This design was run with modified .lib files in place of the original ASAP7 PDK's. Gate delays, capacitances and power were changed (see the excerpt below), so these are not the results of the original ASAP7. The PDK's .lef, .gds and wire RC files are unchanged.

## src/rtl/aes_pkg.sv

```systemverilog
// Shared AES definitions: block width, round counts per key size and the
// state encoding of the iterative round sequencer.
`ifndef AES_BLOCK_SIZE
`define AES_BLOCK_SIZE 128
`endif

package aes_pkg;

   localparam int AES_BLOCK_W = `AES_BLOCK_SIZE;

   localparam int AES_NR_128 = 10;
   localparam int AES_NR_192 = 12;
   localparam int AES_NR_256 = 14;

   typedef enum logic [1:0] {
      SEQ_IDLE,
      SEQ_ROUND,
      SEQ_DONE
   } aes_seq_state_t;

endpackage

```

## src/rtl/aes_round_sequencer.sv

```systemverilog
// Iterative AES controller. One block at a time is whitened with the first
// round key, then passed NR times through an external shared enc/dec round
// datapath, one round per clock. Round keys are fetched by index from an
// external combinational key store. The result is held until downstream
// accepts it; no new block is taken while a block is in flight or waiting.
module aes_round_sequencer
   import aes_pkg::*;
#(
   parameter int NR     = AES_NR_128,
   parameter int KIDX_W = 4
) (
   input  logic                   Clk,
   input  logic                   Rst_n,
   input  logic                   In_valid,
   output logic                   In_ready,
   input  logic                   In_encrypt,
   input  logic [AES_BLOCK_W-1:0] In_block,
   output logic                   Out_valid,
   input  logic                   Out_ready,
   output logic [AES_BLOCK_W-1:0] Out_block,
   output logic [KIDX_W-1:0]      Key_idx,
   input  logic [AES_BLOCK_W-1:0] Key,
   output logic                   Rp_encrypt,
   output logic                   Rp_last,
   output logic [AES_BLOCK_W-1:0] Rp_key,
   output logic [AES_BLOCK_W-1:0] Rp_input_block,
   input  logic [AES_BLOCK_W-1:0] Rp_output_block
);

   localparam logic [KIDX_W-1:0] NR_IDX  = KIDX_W'(NR);
   localparam logic [KIDX_W-1:0] ONE_IDX = KIDX_W'(1);

   aes_seq_state_t         state;
   aes_seq_state_t         state_next;
   logic [AES_BLOCK_W-1:0] state_reg;
   logic [AES_BLOCK_W-1:0] out_block_reg;
   logic [KIDX_W-1:0]      round_cnt;
   logic                   mode_reg;
   logic                   out_valid_reg;
   logic                   in_fire;
   logic                   last_round;

   assign in_fire    = (state == SEQ_IDLE) && In_valid;
   assign last_round = (state == SEQ_ROUND) && (round_cnt == NR_IDX);

   // State register for the IDLE -> ROUND -> DONE control loop.
   always_ff @(posedge Clk or negedge Rst_n) begin
      if (!Rst_n) begin
         state <= SEQ_IDLE;
      end else begin
         state <= state_next;
      end
   end

   // Next state plus the combinational handshake and key-index outputs.
   // Decryption walks the key schedule backwards from NR down to 0.
   always_comb begin
      state_next = state;
      In_ready   = 1'b0;
      Key_idx    = '0;
      Rp_last    = 1'b0;
      case (state)
         SEQ_IDLE: begin
            In_ready = 1'b1;
            Key_idx  = In_encrypt ? '0 : NR_IDX;
            if (In_valid) begin
               state_next = SEQ_ROUND;
            end
         end
         SEQ_ROUND: begin
            Key_idx = mode_reg ? round_cnt : (NR_IDX - round_cnt);
            Rp_last = (round_cnt == NR_IDX);
            if (round_cnt == NR_IDX) begin
               state_next = SEQ_DONE;
            end
         end
         SEQ_DONE: begin
            if (out_valid_reg && Out_ready) begin
               state_next = SEQ_IDLE;
            end
         end
         default: begin
            state_next = SEQ_IDLE;
         end
      endcase
   end

   // Working state: initial AddRoundKey on accept, then one round result per
   // cycle. The round counter saturates at NR so it can never wrap.
   always_ff @(posedge Clk or negedge Rst_n) begin
      if (!Rst_n) begin
         state_reg <= '0;
         mode_reg  <= 1'b0;
         round_cnt <= '0;
      end else begin
         if (in_fire) begin
            state_reg <= In_block ^ Key;
            mode_reg  <= In_encrypt;
            round_cnt <= ONE_IDX;
         end else if (state == SEQ_ROUND) begin
            state_reg <= Rp_output_block;
            if (round_cnt != NR_IDX) begin
               round_cnt <= round_cnt + ONE_IDX;
            end
         end
      end
   end

   // Registered result port: captured from the final round, held until taken.
   always_ff @(posedge Clk or negedge Rst_n) begin
      if (!Rst_n) begin
         out_valid_reg <= 1'b0;
         out_block_reg <= '0;
      end else begin
         if (last_round) begin
            out_valid_reg <= 1'b1;
            out_block_reg <= Rp_output_block;
         end else if (out_valid_reg && Out_ready) begin
            out_valid_reg <= 1'b0;
         end
      end
   end

   assign Out_valid      = out_valid_reg;
   assign Out_block      = out_block_reg;
   assign Rp_encrypt     = mode_reg;
   assign Rp_key         = Key;
   assign Rp_input_block = state_reg;

endmodule

```

## config.mk

```make
export PLATFORM = asap7
export DESIGN_NAME = aes_round_sequencer
export DESIGN_NICKNAME = d
export VERILOG_FILES = /design/src/rtl/aes_pkg.sv /design/src/rtl/aes_round_sequencer.sv
export SDC_FILE = /design/constraint.sdc
export NUM_CORES = 1
export LEC_CHECK = 0
export CAP_MARGIN = 20
export CORE_AREA = 1 1 25.4 25.6
export CORNER = TC
export CTS_CLUSTER_SIZE = 30
export DETAILED_ROUTE_END_ITERATION = 10
export DIE_AREA = 0 0 26.4 26.6
export DONT_BUFFER_PORTS = 1
export PLACE_DENSITY = 0.5
export SKIP_LAST_GASP = 1
export SYNTH_ARGS = -nofsm -noshare
export SYNTH_HDL_FRONTEND = slang
export SYNTH_SLANG_ARGS = --single-unit
export TC_NLDM_LIB_FILES = /design/modified/asap7sc7p5t_AO_RVT_TT_nldm_211120.lib /design/modified/asap7sc7p5t_INVBUF_RVT_TT_nldm_220122.lib /design/modified/asap7sc7p5t_OA_RVT_TT_nldm_211120.lib /design/modified/asap7sc7p5t_SIMPLE_RVT_TT_nldm_211120.lib /design/modified/asap7sc7p5t_SEQ_RVT_TT_nldm_220123.lib
```

## constraint.sdc

```tcl
# times in ps, capacitances in fF
create_clock -name Clk -period 490 [get_ports Clk]
set_input_delay 24.5 -clock Clk [delete_from_list [all_inputs] [get_ports Clk]]
set_output_delay 24.5 -clock Clk [all_outputs]
set_load 2 [all_outputs]
```

## asap7_excerpts/config.mk

```make
# Excerpt of asap7/config.mk
# The design's config.mk overrides what is set with ?=.
export DONT_USE_CELLS          = *x1p*_ASAP7* *xp*_ASAP7*
export DONT_USE_CELLS          += SDF* ICG*
export IO_PLACER_H             ?= M4
export IO_PLACER_V             ?= M5
export MIN_ROUTING_LAYER       ?= M2
export MIN_CLK_ROUTING_LAYER   ?= M4
export MAX_ROUTING_LAYER       ?= M7
```

## asap7_excerpts/tech.lef

```lef
# Excerpt of asap7/lef/asap7_tech_1x_201209.lef
LAYER M2
  TYPE ROUTING ;
  DIRECTION HORIZONTAL ;
  WIDTH 0.018 ;
  PITCH 0.045 0.036 ;
END M2
LAYER M3
  TYPE ROUTING ;
  DIRECTION VERTICAL ;
  PITCH 0.036 ;
  WIDTH 0.018 ;
END M3
LAYER M4
  TYPE ROUTING ;
  DIRECTION HORIZONTAL ;
  PITCH 0.048 ;
  WIDTH 0.024 ;
END M4
LAYER M5
  TYPE ROUTING ;
  DIRECTION VERTICAL ;
  PITCH 0.048 ;
  WIDTH 0.024 ;
END M5
LAYER M6
  TYPE ROUTING ;
  DIRECTION HORIZONTAL ;
  PITCH 0.064 ;
  WIDTH 0.032 ;
END M6
LAYER M7
  TYPE ROUTING ;
  DIRECTION VERTICAL ;
  PITCH 0.064 ;
  WIDTH 0.032 ;
  TYPE ROUTING ;
  DIRECTION VERTICAL ;
END M7
# Excerpt of asap7/lef/asap7sc7p5t_28_R_1x_220121a.lef
SITE asap7sc7p5t
  CLASS CORE ;
  SIZE 0.054 BY 0.270 ;
END asap7sc7p5t
```

## asap7_excerpts/setRC.tcl

```tcl
# Excerpt of asap7/setRC.tcl
# Resistance in kohm and capacitance in fF, per um of wire. Final timing uses extracted values instead.
set_layer_rc -layer M2 -resistance 4.62311E-02 -capacitance 1.84542E-01
set_layer_rc -layer M3 -resistance 3.63251E-02 -capacitance 1.53955E-01
set_layer_rc -layer M4 -resistance 2.03083E-02 -capacitance 1.89434E-01
set_layer_rc -layer M5 -resistance 1.93005E-02 -capacitance 1.71593E-01
set_layer_rc -layer M6 -resistance 1.18619E-02 -capacitance 1.76146E-01
set_layer_rc -layer M7 -resistance 1.25311E-02 -capacitance 1.47030E-01
set_wire_rc -signal -resistance 3.23151E-02 -capacitance 1.73323E-01
set_wire_rc -clock -resistance 5.13971E-02 -capacitance 1.44549E-01
```

## asap7_excerpts/modified/cells.lib

```liberty
/* modified .lib: these are not the original PDK's values */
/* An excerpt, not the whole library; the values are the modified ones that the flow read. Cells:
   for some kinds of gate, the type with the most instances after synthesis of run 1. Some cells of
   the worst setup path after synthesis of run 1 are included. Some of that path's arcs have their
   delay table, with only the index points near the path's slews and loads. Further tables are
   examples, with their first few index points only. All files have the units and conditions of the
   first. Everything else is left out. */
/* /design/modified/asap7sc7p5t_AO_RVT_TT_nldm_211120.lib (modified) */
library (asap7sc7p5t_AO_RVT_TT_nldm_211120) {
  delay_model : table_lookup;
  capacitive_load_unit (1,ff);
  leakage_power_unit : "1pW";
  time_unit : "1ps";
  voltage_unit : "1V";
  input_threshold_pct_fall : 50;
  input_threshold_pct_rise : 50;
  nom_voltage : 0.7;
  output_threshold_pct_fall : 50;
  output_threshold_pct_rise : 50;
  slew_lower_threshold_pct_fall : 10;
  slew_lower_threshold_pct_rise : 10;
  slew_upper_threshold_pct_fall : 90;
  slew_upper_threshold_pct_rise : 90;
  lu_table_template (delay_template_7x7_x1) {
    variable_1 : input_net_transition;
    variable_2 : total_output_net_capacitance;
  }
  power_lut_template (power_template_7x7_x1) {
    variable_1 : input_transition_time;
    variable_2 : total_output_net_capacitance;
  }
  cell (AO21x1_ASAP7_75t_R) {
    area : 0.08748;
    leakage_power () {
      value : 111.626;
    }
    pin (Y) {
      direction : output;
      function : "(A1 * A2) + (B)";
      timing () {
        related_pin : "A2";
        timing_sense : positive_unate;
        timing_type : combinational;
        cell_rise (delay_template_7x7_x1) {
          index_1 ("10, 20");
          index_2 ("0.72, 1.44");
          values ( \
            "15.9464, 18.8127", \
            "18.4641, 21.32" \
          );
        }
      }
      internal_power () {
        related_pin : "B";
        when : "(!A1 * !A2)";
        rise_power (power_template_7x7_x1) {
          index_1 ("5, 10");
          index_2 ("0.72, 1.44");
          values ( \
            "0.121286, 0.126151", \
            "0.116294, 0.120884" \
          );
        }
      }
    }
    pin (A1) {
      direction : input;
      capacitance : 0.578266;
    }
    pin (A2) {
      direction : input;
      capacitance : 0.592821;
    }
    pin (B) {
      direction : input;
      capacitance : 0.593566;
    }
  }
}
/* /design/modified/asap7sc7p5t_INVBUF_RVT_TT_nldm_220122.lib (modified) */
library (asap7sc7p5t_INVBUF_RVT_TT_nldm_211120) {
  lu_table_template (delay_template_7x7_x1) {
    variable_1 : input_net_transition;
    variable_2 : total_output_net_capacitance;
  }
  cell (BUFx2_ASAP7_75t_R) {
    area : 0.0729;
    leakage_power () {
      value : 195.089;
    }
    pin (Y) {
      direction : output;
      function : "A";
    }
    pin (A) {
      direction : input;
      capacitance : 0.475508;
    }
  }
  cell (BUFx3_ASAP7_75t_R) {
    area : 0.08748;
    pin (Y) {
      direction : output;
      function : "A";
      timing () {
        related_pin : "A";
        timing_sense : positive_unate;
        timing_type : combinational;
        cell_rise (delay_template_7x7_x1) {
          index_1 ("10, 20, 40, 80");
          index_2 ("2.88, 5.76, 11.52, 23.04");
          values ( \
            "16.9677, 20.638, 27.4977, 40.8622", \
            "19.8104, 23.4561, 30.2422, 43.6116", \
            "24.42, 28.1267, 34.9984, 48.3535", \
            "30.6745, 34.4155, 41.2925, 54.6725" \
          );
        }
        cell_fall (delay_template_7x7_x1) {
          index_1 ("5, 10, 20");
          index_2 ("2.88, 5.76");
          values ( \
            "16.414, 19.6841", \
            "17.8928, 21.1615", \
            "21.0857, 24.3363" \
          );
        }
      }
    }
    pin (A) {
      direction : input;
      capacitance : 0.560335;
    }
  }
  cell (INVx1_ASAP7_75t_R) {
    area : 0.04374;
    leakage_power () {
      value : 70.0876;
    }
    pin (Y) {
      direction : output;
      function : "!A";
      timing () {
        related_pin : "A";
        timing_sense : negative_unate;
        timing_type : combinational;
        cell_rise (delay_template_7x7_x1) {
          index_1 ("10, 20, 40");
          index_2 ("1.44, 2.88");
          values ( \
            "9.6412, 14.3697", \
            "12.6729, 17.5666", \
            "17.1798, 23.436" \
          );
        }
      }
    }
    pin (A) {
      direction : input;
      capacitance : 0.440149;
    }
  }
}
/* /design/modified/asap7sc7p5t_OA_RVT_TT_nldm_211120.lib (modified) */
library (asap7sc7p5t_OA_RVT_TT_nldm_211120) {
  lu_table_template (delay_template_7x7_x1) {
    variable_1 : input_net_transition;
    variable_2 : total_output_net_capacitance;
  }
  cell (OA211x2_ASAP7_75t_R) {
    area : 0.11664;
    leakage_power () {
      value : 166.368;
    }
    pin (Y) {
      direction : output;
      function : "(A1 * B * C) + (A2 * B * C)";
      timing () {
        related_pin : "A1";
        timing_sense : positive_unate;
        timing_type : combinational;
        cell_rise (delay_template_7x7_x1) {
          index_1 ("5, 10");
          index_2 ("1.44, 2.88, 5.76");
          values ( \
            "23.9653, 27.7792, 34.147", \
            "25.2488, 29.0676, 35.4278" \
          );
        }
      }
    }
    pin (A1) {
      direction : input;
      capacitance : 0.390474;
    }
    pin (A2) {
      direction : input;
      capacitance : 0.413526;
    }
    pin (B) {
      direction : input;
      capacitance : 0.31505;
    }
    pin (C) {
      direction : input;
      capacitance : 0.323563;
    }
  }
}
/* /design/modified/asap7sc7p5t_SIMPLE_RVT_TT_nldm_211120.lib (modified) */
library (asap7sc7p5t_SIMPLE_RVT_TT_nldm_211120) {
  lu_table_template (delay_template_7x7_x1) {
    variable_1 : input_net_transition;
    variable_2 : total_output_net_capacitance;
  }
  power_lut_template (power_template_7x7_x1) {
    variable_1 : input_transition_time;
    variable_2 : total_output_net_capacitance;
  }
  cell (AND2x2_ASAP7_75t_R) {
    area : 0.08748;
    leakage_power () {
      value : 109.344;
    }
    pin (Y) {
      direction : output;
      function : "(A * B)";
      timing () {
        related_pin : "A";
        timing_sense : positive_unate;
        timing_type : combinational;
        cell_rise (delay_template_7x7_x1) {
          index_1 ("5, 10, 20");
          index_2 ("1.44, 2.88, 5.76");
          values ( \
            "17.6594, 20.9158, 26.5735", \
            "18.7602, 22.0068, 27.6863", \
            "20.8582, 24.0992, 29.7642" \
          );
        }
      }
    }
    pin (A) {
      direction : input;
      capacitance : 0.381828;
    }
    pin (B) {
      direction : input;
      capacitance : 0.415794;
    }
  }
  cell (NAND2x1_ASAP7_75t_R) {
    area : 0.08748;
    leakage_power () {
      value : 79.3749;
    }
    pin (Y) {
      direction : output;
      function : "(!A) + (!B)";
      timing () {
        related_pin : "A";
        timing_sense : negative_unate;
        timing_type : combinational;
        cell_rise (delay_template_7x7_x1) {
          index_1 ("5, 10");
          index_2 ("0.72, 1.44, 2.88");
          values ( \
            "8.19791, 10.5396, 15.107", \
            "9.55307, 11.9717, 16.5238" \
          );
        }
      }
    }
    pin (A) {
      direction : input;
      capacitance : 1.01989;
    }
    pin (B) {
      direction : input;
      capacitance : 1.02004;
    }
  }
  cell (NOR2x1_ASAP7_75t_R) {
    area : 0.08748;
    leakage_power () {
      value : 52.5202;
    }
    pin (Y) {
      direction : output;
      function : "(!A * !B)";
      timing () {
        related_pin : "A";
        timing_sense : negative_unate;
        timing_type : combinational;
        cell_rise (delay_template_7x7_x1) {
          index_1 ("5, 10, 20");
          index_2 ("0.72, 1.44");
          values ( \
            "8.07165, 10.5117", \
            "9.37932, 11.8386", \
            "11.4555, 14.1921" \
          );
        }
      }
    }
    pin (A) {
      direction : input;
      capacitance : 1.01137;
    }
    pin (B) {
      direction : input;
      capacitance : 1.02735;
    }
  }
  cell (OR3x1_ASAP7_75t_R) {
    area : 0.08748;
    leakage_power () {
      value : 125.459;
    }
    pin (Y) {
      direction : output;
      function : "(A) + (B) + (C)";
    }
    pin (A) {
      direction : input;
      capacitance : 0.408141;
    }
    pin (B) {
      direction : input;
      capacitance : 0.381613;
    }
    pin (C) {
      direction : input;
      capacitance : 0.38181;
    }
  }
  cell (OR5x1_ASAP7_75t_R) {
    area : 0.11664;
    pin (Y) {
      direction : output;
      function : "(A) + (B) + (C) + (D) + (E)";
      timing () {
        related_pin : "E";
        timing_sense : positive_unate;
        timing_type : combinational;
        cell_fall (delay_template_7x7_x1) {
          index_1 ("10, 20, 40");
          index_2 ("1.44, 2.88");
          values ( \
            "70.4504, 80.5049", \
            "73.0584, 83.1047", \
            "77.5356, 87.5676" \
          );
        }
      }
    }
    pin (A) {
      direction : input;
      capacitance : 0.356496;
    }
    pin (B) {
      direction : input;
      capacitance : 0.32407;
    }
    pin (C) {
      direction : input;
      capacitance : 0.322924;
    }
    pin (D) {
      direction : input;
      capacitance : 0.323359;
    }
    pin (E) {
      direction : input;
      capacitance : 0.349101;
    }
  }
  cell (TIEHIx1_ASAP7_75t_R) {
    area : 0.04374;
    leakage_power () {
      value : 0.903138;
    }
    pin (H) {
      direction : output;
      function : "1";
    }
  }
  cell (XNOR2x2_ASAP7_75t_R) {
    area : 0.16038;
    leakage_power () {
      value : 321.69;
    }
    pin (Y) {
      direction : output;
      function : "(A * B) + (!A * !B)";
      timing () {
        related_pin : "A";
        timing_sense : positive_unate;
        timing_type : combinational;
        when : "B";
        cell_rise (delay_template_7x7_x1) {
          index_1 ("5, 10, 20");
          index_2 ("1.44, 2.88, 5.76");
          values ( \
            "18.9925, 22.1977, 27.7022", \
            "19.9939, 23.1987, 28.7042", \
            "21.9437, 25.1379, 30.6229" \
          );
        }
      }
      internal_power () {
        related_pin : "B";
        when : "!A";
        rise_power (power_template_7x7_x1) {
          index_1 ("5, 10, 20");
          index_2 ("1.44, 2.88");
          values ( \
            "0.700258, 0.711466", \
            "0.694597, 0.70534", \
            "0.68626, 0.697003" \
          );
        }
      }
    }
    pin (A) {
      direction : input;
      capacitance : 0.758671;
    }
    pin (B) {
      direction : input;
      capacitance : 0.733471;
    }
  }
}
/* /design/modified/asap7sc7p5t_SEQ_RVT_TT_nldm_220123.lib (modified) */
library (asap7sc7p5t_SEQ_RVT_TT_nldm_220123) {
  lu_table_template (delay_template_7x7) {
    variable_1 : input_net_transition;
    variable_2 : total_output_net_capacitance;
  }
  power_lut_template (passive_power_template_7x1) {
    variable_1 : input_transition_time;
  }
  cell (DFFASRHQNx1_ASAP7_75t_R) {
    area : 0.37908;
    leakage_power () {
      value : 357.808;
    }
    pin (QN) {
      direction : output;
      function : "IQN";
      timing () {
        related_pin : "CLK";
        timing_sense : non_unate;
        timing_type : rising_edge;
        cell_fall (delay_template_7x7) {
          index_1 ("5, 10");
          index_2 ("0.72, 1.44");
          values ( \
            "47.0847, 52.3197", \
            "48.625, 53.8721" \
          );
        }
      }
    }
    pin (CLK) {
      direction : input;
      capacitance : 0.435125;
      internal_power () {
        when : "(!D * !RESETN * !SETN * !QN)";
        rise_power (passive_power_template_7x1) {
          index_1 ("5, 10");
          values ( \
            "0.296386, 0.29316" \
          );
        }
      }
    }
    pin (D) {
      direction : input;
      capacitance : 0.527978;
    }
    pin (RESETN) {
      direction : input;
      capacitance : 0.695403;
    }
    pin (SETN) {
      direction : input;
      capacitance : 1.01468;
    }
    ff (IQN,IQNN) {
      clear : "!SETN";
      clocked_on : "CLK";
      next_state : "!D";
      preset : "!RESETN";
    }
  }
}
```

# results with the modified .lib
Use of the excerpt's cells after synthesis of run 1
{"cell": "DFFASRHQNx1", "count": 264, "area_um2": 100.077}
{"cell": "INVx1", "count": 264, "area_um2": 11.547}
{"cell": "AO21x1", "count": 261, "area_um2": 22.832}
{"cell": "BUFx2", "count": 202, "area_um2": 14.726}
{"cell": "AND2x2", "count": 132, "area_um2": 11.547}
{"cell": "XNOR2x2", "count": 131, "area_um2": 21.010}
{"cell": "OA211x2", "count": 130, "area_um2": 15.163}
{"cell": "NAND2x1", "count": 129, "area_um2": 11.285}
{"cell": "BUFx3", "count": 15, "area_um2": 1.312}
{"cell": "NOR2x1", "count": 4, "area_um2": 0.350}
{"cell": "OR3x1", "count": 4, "area_um2": 0.350}
{"cell": "OR5x1", "count": 1, "area_um2": 0.117}
{"cell": "TIEHIx1", "count": 1, "area_um2": 0.044}
{"cell": "types not in the excerpt (9)", "count": 16, "area_um2": 1.706}
{"cell": "total", "count": 1554, "area_um2": 212.066}

Worst setup path after synthesis of run 1, arc by arc
OpenSTA, ideal clock, no wires.
{"block": "synth_launch", "path_type": "register to register", "launch_clock_arrival_ps": 0.0}
{"cell": "DFFASRHQNx1", "arc": "CLK->QN", "edge_in_out": "rise->fall", "in_slew_ps": 0.0, "fanout": 1, "output_load_fF": 0.56, "cell_delay_ps": 44.4}
{"cell": "BUFx3", "arc": "A->Y", "edge_in_out": "fall->fall", "in_slew_ps": 17.8, "fanout": 8, "output_load_fF": 4.62, "cell_delay_ps": 22.3}
{"cell": "OR2x2", "arc": "B->Y", "edge_in_out": "fall->fall", "in_slew_ps": 13.1, "fanout": 2, "output_load_fF": 0.73, "cell_delay_ps": 32.3}
{"cell": "OR5x1", "arc": "E->Y", "edge_in_out": "fall->fall", "in_slew_ps": 12.6, "fanout": 3, "output_load_fF": 1.48, "cell_delay_ps": 71.4}
{"cell": "INVx1", "arc": "A->Y", "edge_in_out": "fall->rise", "in_slew_ps": 30.4, "fanout": 5, "output_load_fF": 2.33, "cell_delay_ps": 18.5}
{"cell": "BUFx3", "arc": "A->Y", "edge_in_out": "rise->rise", "in_slew_ps": 22.8, "fanout": 10, "output_load_fF": 5.94, "cell_delay_ps": 24.3}
{"cell": "BUFx3", "arc": "A->Y", "edge_in_out": "rise->rise", "in_slew_ps": 18.9, "fanout": 10, "output_load_fF": 5.93, "cell_delay_ps": 23.3}
{"cell": "AO21x1", "arc": "A2->Y", "edge_in_out": "rise->rise", "in_slew_ps": 18.8, "fanout": 1, "output_load_fF": 0.53, "cell_delay_ps": 17.4}
{"block": "synth_path_end", "arrival_time_ps": 253.9, "required_time_ps": 473.1, "setup_slack_ps": 219.2}

# results with the modified .lib
==> results of run 1 <==
[kinds of logic (layout without fill, tap and decap cells)]
kind of cell | count (synthesis) | count (layout) | synth area share, %
buffers and inverters | 482 | 893 | 13.06
AOI/OAI and AO/OA | 398 | 398 | 18.29
and+or+nand+nor | 277 | 277 | 11.45
DFF | 264 | 264 | 47.19
xor gates and xnor gates | 132 | 132 | 9.983
other | 1 | 264 | 0.02063
[metrics by stage]
stage	power, µW	cells	hold slack [ps]	setup slack (ps)	util, %
final	3805	2408	3.591	80.94	44.74
after global routing	3927	2408	0.05457	63.24	44.74
after CTS	3778	2204	-23.76	70.85	42.14
after detailed placement	2868	1803	12.47	137.4	36.37
after global placement	2864	1803	12.40	140.9	36.37
after floorplan	2730	1817	5.454	219.2	-
[how the worst max path moves through the flow]
stage          depth (start not counted)                          to                     start  slack [ps]
2_1_floorplan                          7  Out_block[100]$_DFFE_PN0P_  round_cnt[1]$_DFFE_PN0P_         219
3_3_place_gp                           5   Out_block[36]$_DFFE_PN0P_  round_cnt[1]$_DFFE_PN0P_         141
3_5_place_dp                           5  Out_block[117]$_DFFE_PN0P_  round_cnt[1]$_DFFE_PN0P_         137
4_1_cts                                4                     Rp_last  round_cnt[1]$_DFFE_PN0P_          71
5_1_grt                                4                     Rp_last  round_cnt[1]$_DFFE_PN0P_          63
6_report                               4                     Rp_last  round_cnt[1]$_DFFE_PN0P_          81
[layer usage]
| metal | global-route usage, % | share of wire (%) | wire length [µm] |
|---|---|---|---|
| M6 | 0.2730 | 0.26 | 17 |
| M4 | 6.238 | 15 | 959 |
| M3 | 19.72 | 45 | 2898 |
| M2 | 21.40 | 34 | 2187 |
| M5 | 3.347 | 5.7 | 365 |
| M7 | 0 | 0 | 0 |
[placed cells by master, fill, tap and decap left out]
master,synthesis,layout
XNOR2x2,131,131
NOR2x1,4,4
OR5x1,1,1
TIEHIx1,1,264
XOR2x2,1,1
BUFx24,0,1
AOI21x1,1,1
OR3x1,4,4
INVx1,264,264
OR2x2,2,2
INVx3,0,5
OAI21x1,2,2
INVx4,0,1
AO221x1,1,1
AND2x2,132,132
BUFx16f,0,18
BUFx2,202,571
BUFx3,15,16
AND3x1,4,4
AND4x1,1,1
OA21x2,3,3
DFFASRHQNx1,264,264
NAND2x1,129,129
CKINVDCx5p33,0,1
OA211x2,130,130
BUFx8,0,4
INVx2,0,4
AO21x1,261,261
BUFx6f,0,8
[worst reg2reg max path, stage delays in order, from the launching register on]
cell and delay [ps]:
DFFASRHQNx1 72, OR2x2 48, OR5x1 78, BUFx6f 42, AND2x2 117, AO21x1 20, BUFx2 16
[repair_timing]
action                                 CTS  global route
endpoints found under the hold margin  525           254
hold buffers                           370           202
setup buffers                            0             0
[final cells by class]
cell class	instances	area (µm²)	area share, %
Clock buffer	20	6.094	2.302
Clock inverter	11	0.9769	0.3689
Inverter	264	11.58	4.372
Multi-Input combinational cell	807	84.24	31.82
Sequential cell	264	100.1	37.80
Tap cell	180	5.249	1.982
Tie cell	264	11.55	4.361
Timing Repair Buffer	598	45.01	17.00
[power by group through the flow]
stage | combinational, µW | clock [µW] | sequential [µW]
2_1_floorplan | 1470 | 0 | 1260
3_3_place_gp | 1590 | 0 | 1280
3_5_place_dp | 1590 | 0 | 1280
4_1_cts | 1910 | 606 | 1270
5_1_grt | 2020 | 626 | 1280
6_report | 1940 | 600 | 1260
==> results.ini, run 1 <==
[power_and_ir_drop]
power.density_nw_per_um2 = 14370
pwr-share-clk_pct = 15.8
internal_power_uw = 2647
vdd_drop_max_uv = 3636
sw_frac_of_total_pct = 30.43
power.leakage_uw = 0.2199
p_seq_share_pct = 33.2
p_sw_uw = 1158
p_comb_share_pct = 51.0

[sta]
timing.final.crit_period_ps = 409.1
drv_slew = 0
setup_tns_ps = 0
skew_ps = 9.020
fmax_ghz = 2.445
slew_headroom_pct = 28.20
setup-violations-final = 0
rsz0062_at_grt = no
tightest_slew_ps = 229.8
hold_viol = 0
timing.final.crit_share_pct = 83.48

[clock_network]
cts_sinks = 264
htreeDepth = 1
clk_path_buf_depth = 3
clk_latency_ps = 76
cts_tree = done
cts_buffers = 18
clk_transition_reported_paths_ps = 14
root_buffer = BUFx8

[setup_path]
slowest_delay_ps = 78
arrival_ps = 385
rrSetupSlack_ps = 89
timing.rr.end = Out_block[36]$_DFFE_PN0P_
cp_num_buf_inv = 2
cp-start-kind = flop
r2r_start = round_cnt[1]$_DFFE_PN0P_
end_kind = output port
worstPathRequired_ps = 466
path_cells = OR2x2, OR5x1, INVx3, BUFx3
crit_type = reg -> out
crit_fanout = 47
cp_top_family = simple AND/OR/NAND/NOR gates
r2r_cells = 6
cp_slowest_cell = OR5x1

[synthesis]
synth_cells = 1554
synthesis.area_um2 = 212.1
synth.top_cell.area_share_pct = 47.19
synth-main-ff-cell = DFFASRHQNx1
syn-mean-instance-area_um2 = 0.1365
netlist_top_cells_area = DFFASRHQNx1, AO21x1, XNOR2x2, OA211x2, BUFx2
ys_seq_area_share_pct = 47.19
synth_cell_type_count = 22
synth_largest_area_cell = DFFASRHQNx1
synth_seq_cells = 264
ys_warn_count = 1
ys_top_cells_by_count = DFFASRHQNx1, INVx1, AO21x1
async_flop_share_pct = 100.0

[global_route]
grt_pass1_wl_um = 9041
grt_max_degree = 264
track_usage_pct = 10.29
grt_overflow = 0
grt_pass1_vias = 14577

[placed_design]
port_buffers = 0
placed_cell_area_um2 = 215.3
dp_hpwl_um = 4484
finalWeightedCongestion = 0.5923

[routing]
dr.pass1.iters = 4
drc_errors = 0
ant_nets = 0
vias = 16629
vias_per_cell = 6.906
routed_wl_um = 6428
drt_iter0_drc = 293
detail_route.wl_per_cell_um = 2.669

[finish]
final_nets = 2606
drive_above_1_share_pct = 46.14
fin_area_um2 = 264.8
area_delta_synth_final_pct = 24.85
antenna-diode-count = 0
fillers = 3034

[min_path]
hold_end = Rp_input_block[106]$_DFFE_PN0P_
hold_depth = 4
hold_start = Key[106]
hp-class = in -> reg

[die]
io_pins = 781
die_y_um = 26.60
fp-row-count = 90
start_util_pct = 35.83
die_w_um = 26.40
dieArea_um2 = 702.2
core_um2 = 591.8

[run_status]
status = completed

[flow_run]
cap_viol_max_count = 0

Note: power is estimated with default switching activity, not from simulation.
==> inputs of run 2 (changes only) <==
--- a/config.mk
+++ b/config.mk
@@ -12,7 +12,7 @@
 export DETAILED_ROUTE_END_ITERATION = 10
 export DIE_AREA = 0 0 26.4 26.6
 export DONT_BUFFER_PORTS = 1
-export PLACE_DENSITY = 0.5
+export PLACE_DENSITY = 0.52
 export SKIP_LAST_GASP = 1
 export SYNTH_ARGS = -nofsm -noshare
 export SYNTH_HDL_FRONTEND = slang
==> constraint.sdc (replaced) <==
# times in ps, capacitances in fF
create_clock -name Clk -period 330 [get_ports Clk]
set_input_delay 16.5 -clock Clk [delete_from_list [all_inputs] [get_ports Clk]]
set_output_delay 16.5 -clock Clk [all_outputs]
set_load 2 [all_outputs]
# results with the modified .lib
==> run 2 against run 1 <==
Effect of this change: clock power up 56%; non-clock buffer count up 265; clock-buffer cell count unchanged; core utilization up 3.7 points; the run now ends with negative setup slack unresolved; global-route usage down 0.14 points; first-iteration DRC count up 28%; cell area up 8.2%; sequential power up 48%; clock skew up 2.5 ps; largest cell class unchanged; worst hold slack worse by 1.5 ps; final cell count up 11%; die area unchanged.
==> results.ini, run 2 (same netlist as run 1, synthesis figures left out) <==
[sta]
timing.final.crit_share_pct = 100.5
tightest_slew_ps = 238.5  ; was 229.8 ps
skew_ps = 11.53  ; was 9.020 ps
hold_viol = 0  ; unchanged
fmax_ghz = 3.016
rsz0062_at_grt = yes  ; was no
holdWs_ps = 2.131  ; was 3.591 ps
setup-violations-final = 1  ; was 0
timing.final.ws_setup_ps = -1.595  ; was 80.94 ps
slew_headroom_pct = 25.47  ; was 28.20%
timing.final.crit_period_ps = 331.6
drv_slew = 0  ; unchanged

[routing]
drt_iter0_drc = 374  ; was 293
routed_wl_um = 6742  ; was 6428 µm
drc_errors = 0  ; unchanged
vias = 18028  ; was 16629
m4WireLength_um = 997  ; was 959 µm
m3_length_um = 3112  ; was 2898 µm
m2_length_um = 2231  ; was 2187 µm
vias_per_cell = 6.739  ; was 6.906
ant_nets = 0  ; unchanged
dr.pass1.iters = 7  ; was 4
detail_route.wl_per_cell_um = 2.520  ; was 2.669 µm

[setup_path]
end_kind = flop  ; was output port
timing.rr.end = Out_block[29]$_DFFE_PN0P_  ; was Out_block[36]$_DFFE_PN0P_
path_cells = OR2x2, OR5x1, BUFx3, BUFx12f, AND2x4, AO21x1, BUFx2  ; was OR2x2, OR5x1, INVx3, BUFx3
cp-start-kind = flop  ; unchanged
r2r_start = round_cnt[3]$_DFFE_PN0P_  ; was round_cnt[1]$_DFFE_PN0P_
crit_type = reg -> reg  ; was reg -> out
cp_top_family = simple AND/OR/NAND/NOR gates  ; unchanged
cp_slowest_cell = OR5x1  ; unchanged
worstPathRequired_ps = 397  ; was 466 ps
arrival_ps = 399  ; was 385 ps
r2r_cells = 7  ; was 6
crit_fanout = 57  ; was 47
rrSetupSlack_ps = -2  ; was 89 ps
cp_num_buf_inv = 3  ; was 2
slowest_delay_ps = 69  ; was 78 ps

[finish]
antenna-diode-count = 0  ; unchanged
drive_above_1_share_pct = 51.86  ; was 46.14%
final_core_util_pct = 48.43  ; was 44.74%
final_nets = 2872  ; was 2606
fillers = 2764  ; was 3034
final_common_cell = BUFx2  ; unchanged
final_cell_mix = BUFx2, INVx1, DFFASRHQNx1, TIEHIx1, AO21x1  ; was BUFx2, DFFASRHQNx1, TIEHIx1, INVx1, AO21x1
area_delta_synth_final_pct = 35.15  ; was 24.85%
seqCellArea_um2 = 100.1  ; unchanged
fin_cells = 2675  ; was 2408
multi_input_area_um2 = 84.77  ; was 84.24 µm²

[placed_design]
finalWeightedCongestion = 0.5960  ; was 0.5923
dp.cells = 1820  ; was 1803
place_ws_ps = 9.657  ; was 137.4 ps
dp_hpwl_um = 4545  ; was 4484 µm
port_buffers = 0  ; unchanged

[global_route]
grt_max_degree = 249  ; was 264
grt_overflow = 0  ; unchanged
grt_pass1_wl_um = 8933  ; was 9041 µm
grt_pass1_vias = 14518  ; was 14577
track_usage_pct = 10.16  ; was 10.29%

[clock_network]
cts_sinks = 264  ; unchanged
clk_path_buf_depth = 3  ; unchanged
clk_transition_reported_paths_ps = 14  ; about the same
cts_tree = done  ; unchanged
cts_buffers = 18  ; unchanged
htreeDepth = 1  ; unchanged
clk_latency_ps = 79  ; was 76 ps
root_buffer = BUFx8  ; unchanged

[die]
die_y_um = 26.60  ; unchanged
start_util_pct = 35.83  ; unchanged
dieArea_um2 = 702.2  ; unchanged
io_pins = 781  ; unchanged
fp-row-count = 90  ; unchanged
die_w_um = 26.40  ; unchanged
core_um2 = 591.8  ; unchanged

[min_path]
hp-class = in -> reg  ; unchanged
hold_end = Rp_input_block[88]$_DFFE_PN0P_  ; was Rp_input_block[106]$_DFFE_PN0P_
hold_start = Rp_output_block[88]  ; was Key[106]
hold_depth = 4  ; unchanged

[power_and_ir_drop]
vdd_drop_max_uv = 5787  ; was 3636 µV
power.density_nw_per_um2 = 20250  ; was 14370 nW/µm²
power.leakage_uw = 0.2529  ; was 0.2199 µW

[run_status]
status = finished with violations  ; was completed
violations = negative setup slack

[flow_run]
cap_viol_max_count = 0  ; unchanged

## run 2: cell type report
| cell class | instances | area share [%] |
|---|---|---|
| sequential | 264 | 34.92 |
| tap | 180 | 1.831 |
| tie | 264 | 4.029 |
| timing repair buffer | 863 | 22.73 |
| multi-input combinational | 807 | 29.58 |
| timing repair inverter | 1 | 0.03052 |
| clock inverter | 12 | 0.6410 |
| inverter | 264 | 4.080 |
| clock buffer | 20 | 2.167 |
## run 2: stage by stage
stage / area, µm² / TNS [ps] / power (µW)
after floorplan: 223.6 / 0 / 4054
after global placement: 217.0 / 0 / 4280
after detailed placement: 217.0 / 0 / 4289
after CTS: 252.8 / 0 / 5620
after global routing: 286.6 / -2.851 / 5972
final: 286.6 / -1.595 / 5803
## run 2: timing repair
action,CTS,global route
cloned,0,3
setup endpoints to repair,1,1
pin swaps,1,3
hold buffers,374,441
setup buffers,2,2
hold endpoints to repair,528,279
## run 2: worst max path at each step
stage | cells past startpoint | startpoint | endpoint | slack (ps)
final | 7 | round_cnt[3]$_DFFE_PN0P_ | Out_block[29]$_DFFE_PN0P_ | -2
after global routing | 5 | round_cnt[3]$_DFFE_PN0P_ | Rp_last | -1
after CTS | 5 | round_cnt[2]$_DFFE_PN0P_ | Rp_last | 0.3
after detailed placement | 6 | round_cnt[3]$_DFFE_PN0P_ | state[1]$_DFFE_PN0P_ | 10
after global placement | 6 | round_cnt[3]$_DFFE_PN0P_ | state[1]$_DFFE_PN0P_ | 13
after floorplan | 7 | round_cnt[1]$_DFFE_PN0P_ | Out_block[100]$_DFFE_PN0P_ | 59
## run 2: worst register-to-register path, delay by kind of cell, from the launching register on
| family | cells | stage delay, ps |
|---|---|---|
| buf+inv | 3 | 54 |
| simple gates | 3 | 199 |
| flops | 1 | 52 |
| compound gates | 1 | 19 |
## run 2: power by group
group | internal, µW | leakage [µW] | switching, µW
registers | 1760 | 0.0564 | 106
clock network | 585 | 0.0162 | 351
logic | 1690 | 0.180 | 1310
## run 2: per-layer routing
layer	vias to the layer above	global-route usage (%)	part of all wire, %
M3	1687	19.81	46
M4	489	5.735	15
M6	0	0	0
M5	2	3.078	5.9
M1	6326	-	-
M2	9524	21.45	33
M7	-	0	0
==> inputs of run 3 (changes only) <==
--- a/config.mk
+++ b/config.mk
@@ -8,6 +8,8 @@
 export CAP_MARGIN = 20
 export CORE_AREA = 1 1 25.4 25.6
 export CORNER = TC
+export CTS_BUF_LIST = BUFx8_ASAP7_75t_R
+export CTS_CLUSTER_DIAMETER = 30
 export CTS_CLUSTER_SIZE = 30
 export DETAILED_ROUTE_END_ITERATION = 10
 export DIE_AREA = 0 0 26.4 26.6
# results with the modified .lib
==> run 3 against run 2 <==
Effect of this change: the run now ends clean; global-route usage about the same; clock power down 50%; clock skew fell by 7.8 ps; register-to-register slack better by 6 ps.
==> results.ini, run 3 (same netlist as run 1, synthesis figures left out) <==
[sta]
slew_headroom_pct = 32.92  ; was 25.47%
fmax_ghz = 3.075  ; was 3.016 GHz
drv_slew = 0  ; unchanged
tightest_slew_ps = 214.6  ; was 238.5 ps
timing.final.crit_share_pct = 98.54  ; was 100.5%
rsz0062_at_grt = yes  ; unchanged
skew_ps = 3.690  ; was 11.53 ps
setup-violations-final = 0  ; was 1
hold_viol = 0  ; unchanged
timing.final.ws_setup_ps = 4.833  ; was -1.595 ps
timing.final.crit_period_ps = 325.2  ; was 331.6 ps

[clock_network]
clk_transition_reported_paths_ps = 29  ; was 14 ps
clk_latency_ps = 70  ; was 79 ps
cts_tree = done  ; unchanged
htreeDepth = 1  ; unchanged
cts_buffers = 12  ; was 18
cts_sinks = 264  ; unchanged
clk_path_buf_depth = 3  ; unchanged
root_buffer = BUFx8  ; unchanged

[power_and_ir_drop]
vdd_drop_max_uv = 5076  ; was 5787 µV
pwr-share-clk_pct = 8.6  ; was 16.1%
total_power_uw = 5392  ; was 5803 µW
p_seq_share_pct = 34.4  ; was 32.2%
power.density_nw_per_um2 = 19210  ; was 20250 nW/µm²
power.leakage_uw = 0.2423  ; was 0.2529 µW
p_sw_uw = 1694  ; was 1762 µW
sw_frac_of_total_pct = 31.42  ; was 30.37%
internal_power_uw = 3697  ; was 4040 µW
p_comb_share_pct = 57.0  ; was 51.7%

[setup_path]
r2r_cells = 7  ; unchanged
crit_fanout = 57  ; unchanged
cp_num_buf_inv = 3  ; unchanged
path_cells = OR2x2, OR5x1, BUFx3, BUFx6f, AND2x2, AO21x1, BUFx2  ; was OR2x2, OR5x1, BUFx3, BUFx12f, AND2x4, AO21x1, BUFx2
crit_type = reg -> reg  ; unchanged
slowest_delay_ps = 73  ; was 69 ps
critical_path_depth = 7  ; unchanged
worstPathRequired_ps = 398  ; was 397 ps
arrival_ps = 393  ; was 399 ps
end_kind = flop  ; unchanged
cp_slowest_cell = OR5x1  ; unchanged
cp_top_family = simple AND/OR/NAND/NOR gates  ; unchanged
cp-start-kind = flop  ; unchanged

[die]
die_w_um = 26.40  ; unchanged
dieArea_um2 = 702.2  ; unchanged
core_um2 = 591.8  ; unchanged
die_y_um = 26.60  ; unchanged
io_pins = 781  ; unchanged
fp-row-count = 90  ; unchanged
start_util_pct = 35.83  ; unchanged

[run_status]
status = completed  ; was finished with violations

[global_route]
grt_pass1_vias = 14414  ; was 14518
track_usage_pct = 10.13  ; was 10.16%
grt_pass1_wl_um = 8888  ; was 8933 µm
grt_overflow = 0  ; unchanged
grt_max_degree = 253  ; was 249

[routing]
routed_wl_um = 6670  ; was 6742 µm
drt_iter0_drc = 347  ; was 374
dr.pass1.iters = 4  ; was 7
vias = 17740  ; was 18028
drc_errors = 0  ; unchanged
vias_per_cell = 6.682  ; was 6.739
ant_nets = 0  ; unchanged
detail_route.wl_per_cell_um = 2.512  ; was 2.520 µm

[finish]
area_delta_synth_final_pct = 32.37  ; was 35.15%
drive_above_1_share_pct = 51.56  ; was 51.86%
final_nets = 2864  ; was 2872
final_common_cell = BUFx2  ; unchanged
antenna-diode-count = 0  ; unchanged
final_cell_mix = BUFx2, DFFASRHQNx1, TIEHIx1  ; was BUFx2, INVx1, DFFASRHQNx1, TIEHIx1, AO21x1

[placed_design]
dp_hpwl_um = 4545  ; unchanged
port_buffers = 0  ; unchanged
place_ws_ps = 9.657  ; unchanged
finalWeightedCongestion = 0.5960  ; unchanged

[min_path]
hp-class = in -> reg  ; unchanged
hold_depth = 5  ; was 4

[flow_run]
cap_viol_max_count = 0  ; unchanged

## run 3: cell types whose count changed in the layout (fill, tap and decap cells not counted), moves of 2 or more
cell     previous run  this run
BUFx2             814       811
BUFx6f             10        12
INVx1             265       263
INVx4               4         0
BUFx16f            17         2
INVx3               3         0
AND2x2            123       132
AND2x4              9         0
BUFx8               4        14
## run 3: power groups by stage
| stage | sequential (µW) | clock, µW | combinational, µW |
|---|---|---|---|
| detailed placement | 1890 | 0 | 2400 |
| finish | 1850 | 466 | 3070 |
| global placement | 1880 | 0 | 2400 |
| floorplan | 1870 | 0 | 2180 |
| CTS | 1850 | 476 | 2860 |
| global route | 1870 | 499 | 3190 |
## run 3: stage by stage
step	cell area (µm²)	std cells	util (%)	TNS, ps	hold WS [ps]
final	280.7	2655	47.43	0	2.012
after global routing	280.7	2655	47.43	-46.88	-0.8025
after CTS	246.9	2204	41.71	0	-31.57
after detailed placement	217.0	1820	36.67	0	4.061
after global placement	217.0	1820	36.67	0	3.620
after floorplan	223.6	1817	-	0	-2.547
## run 3: what timing repair did
item / CTS / global route
endpoints found under the hold margin: 528 / 286
gates cloned: 0 / 2
pin swaps: 1 / 1
setup buffers: 1 / 3
endpoints found under the setup margin: 1 / 1
hold buffers: 369 / 443
## run 3: area by class of cell
class                      count  area, µm²
fill                        2869      311.1
sequential                   264      100.1
multi-input combinational    807      84.24
timing repair buffer         862      65.39
inverter                     264      11.61
tie                          264      11.55
tap                          180      5.249
clock buffer                  13      2.274
clock inverter                 1     0.3208
## run 3: routing by layer
metal  up-vias  GRT usage, %  wire length (µm)
M1        6298             -                 -
M2        9288         21.60              2201
M3        1666         19.56              3086
M4         484         5.784               978
M5           4         2.980               404
M6           0       0.04403                 0
M7           -             0                 0
## run 3: final timing paths
| path | from | end | slack (ps) |
|---|---|---|---|
| max in group asynchronous | Rst_n | Rp_input_block[29]$_DFFE_PN0P_ | 136 |
| max reg2reg | round_cnt[3]$_DFFE_PN0P_ | Out_block[29]$_DFFE_PN0P_ | 5 |
| max | round_cnt[3]$_DFFE_PN0P_ | Out_block[29]$_DFFE_PN0P_ | 5 |
| min in group asynchronous | Rst_n | Rp_input_block[82]$_DFFE_PN0P_ | 14 |
| min | Rp_output_block[104] | Out_block[104]$_DFFE_PN0P_ | 2 |
| min reg2reg | Rp_input_block[55]$_DFFE_PN0P_ | Rp_input_block[55]$_DFFE_PN0P_ | 66 |
## run 3: worst register-to-register path: cells and delay by family, from the launching register on
family                 cells  stage delay (ps)
AND/OR/NAND/NOR            3              192
buffers and inverters      3               56
flip-flops                 1               56
AO/OA/AOI/OAI              1               19
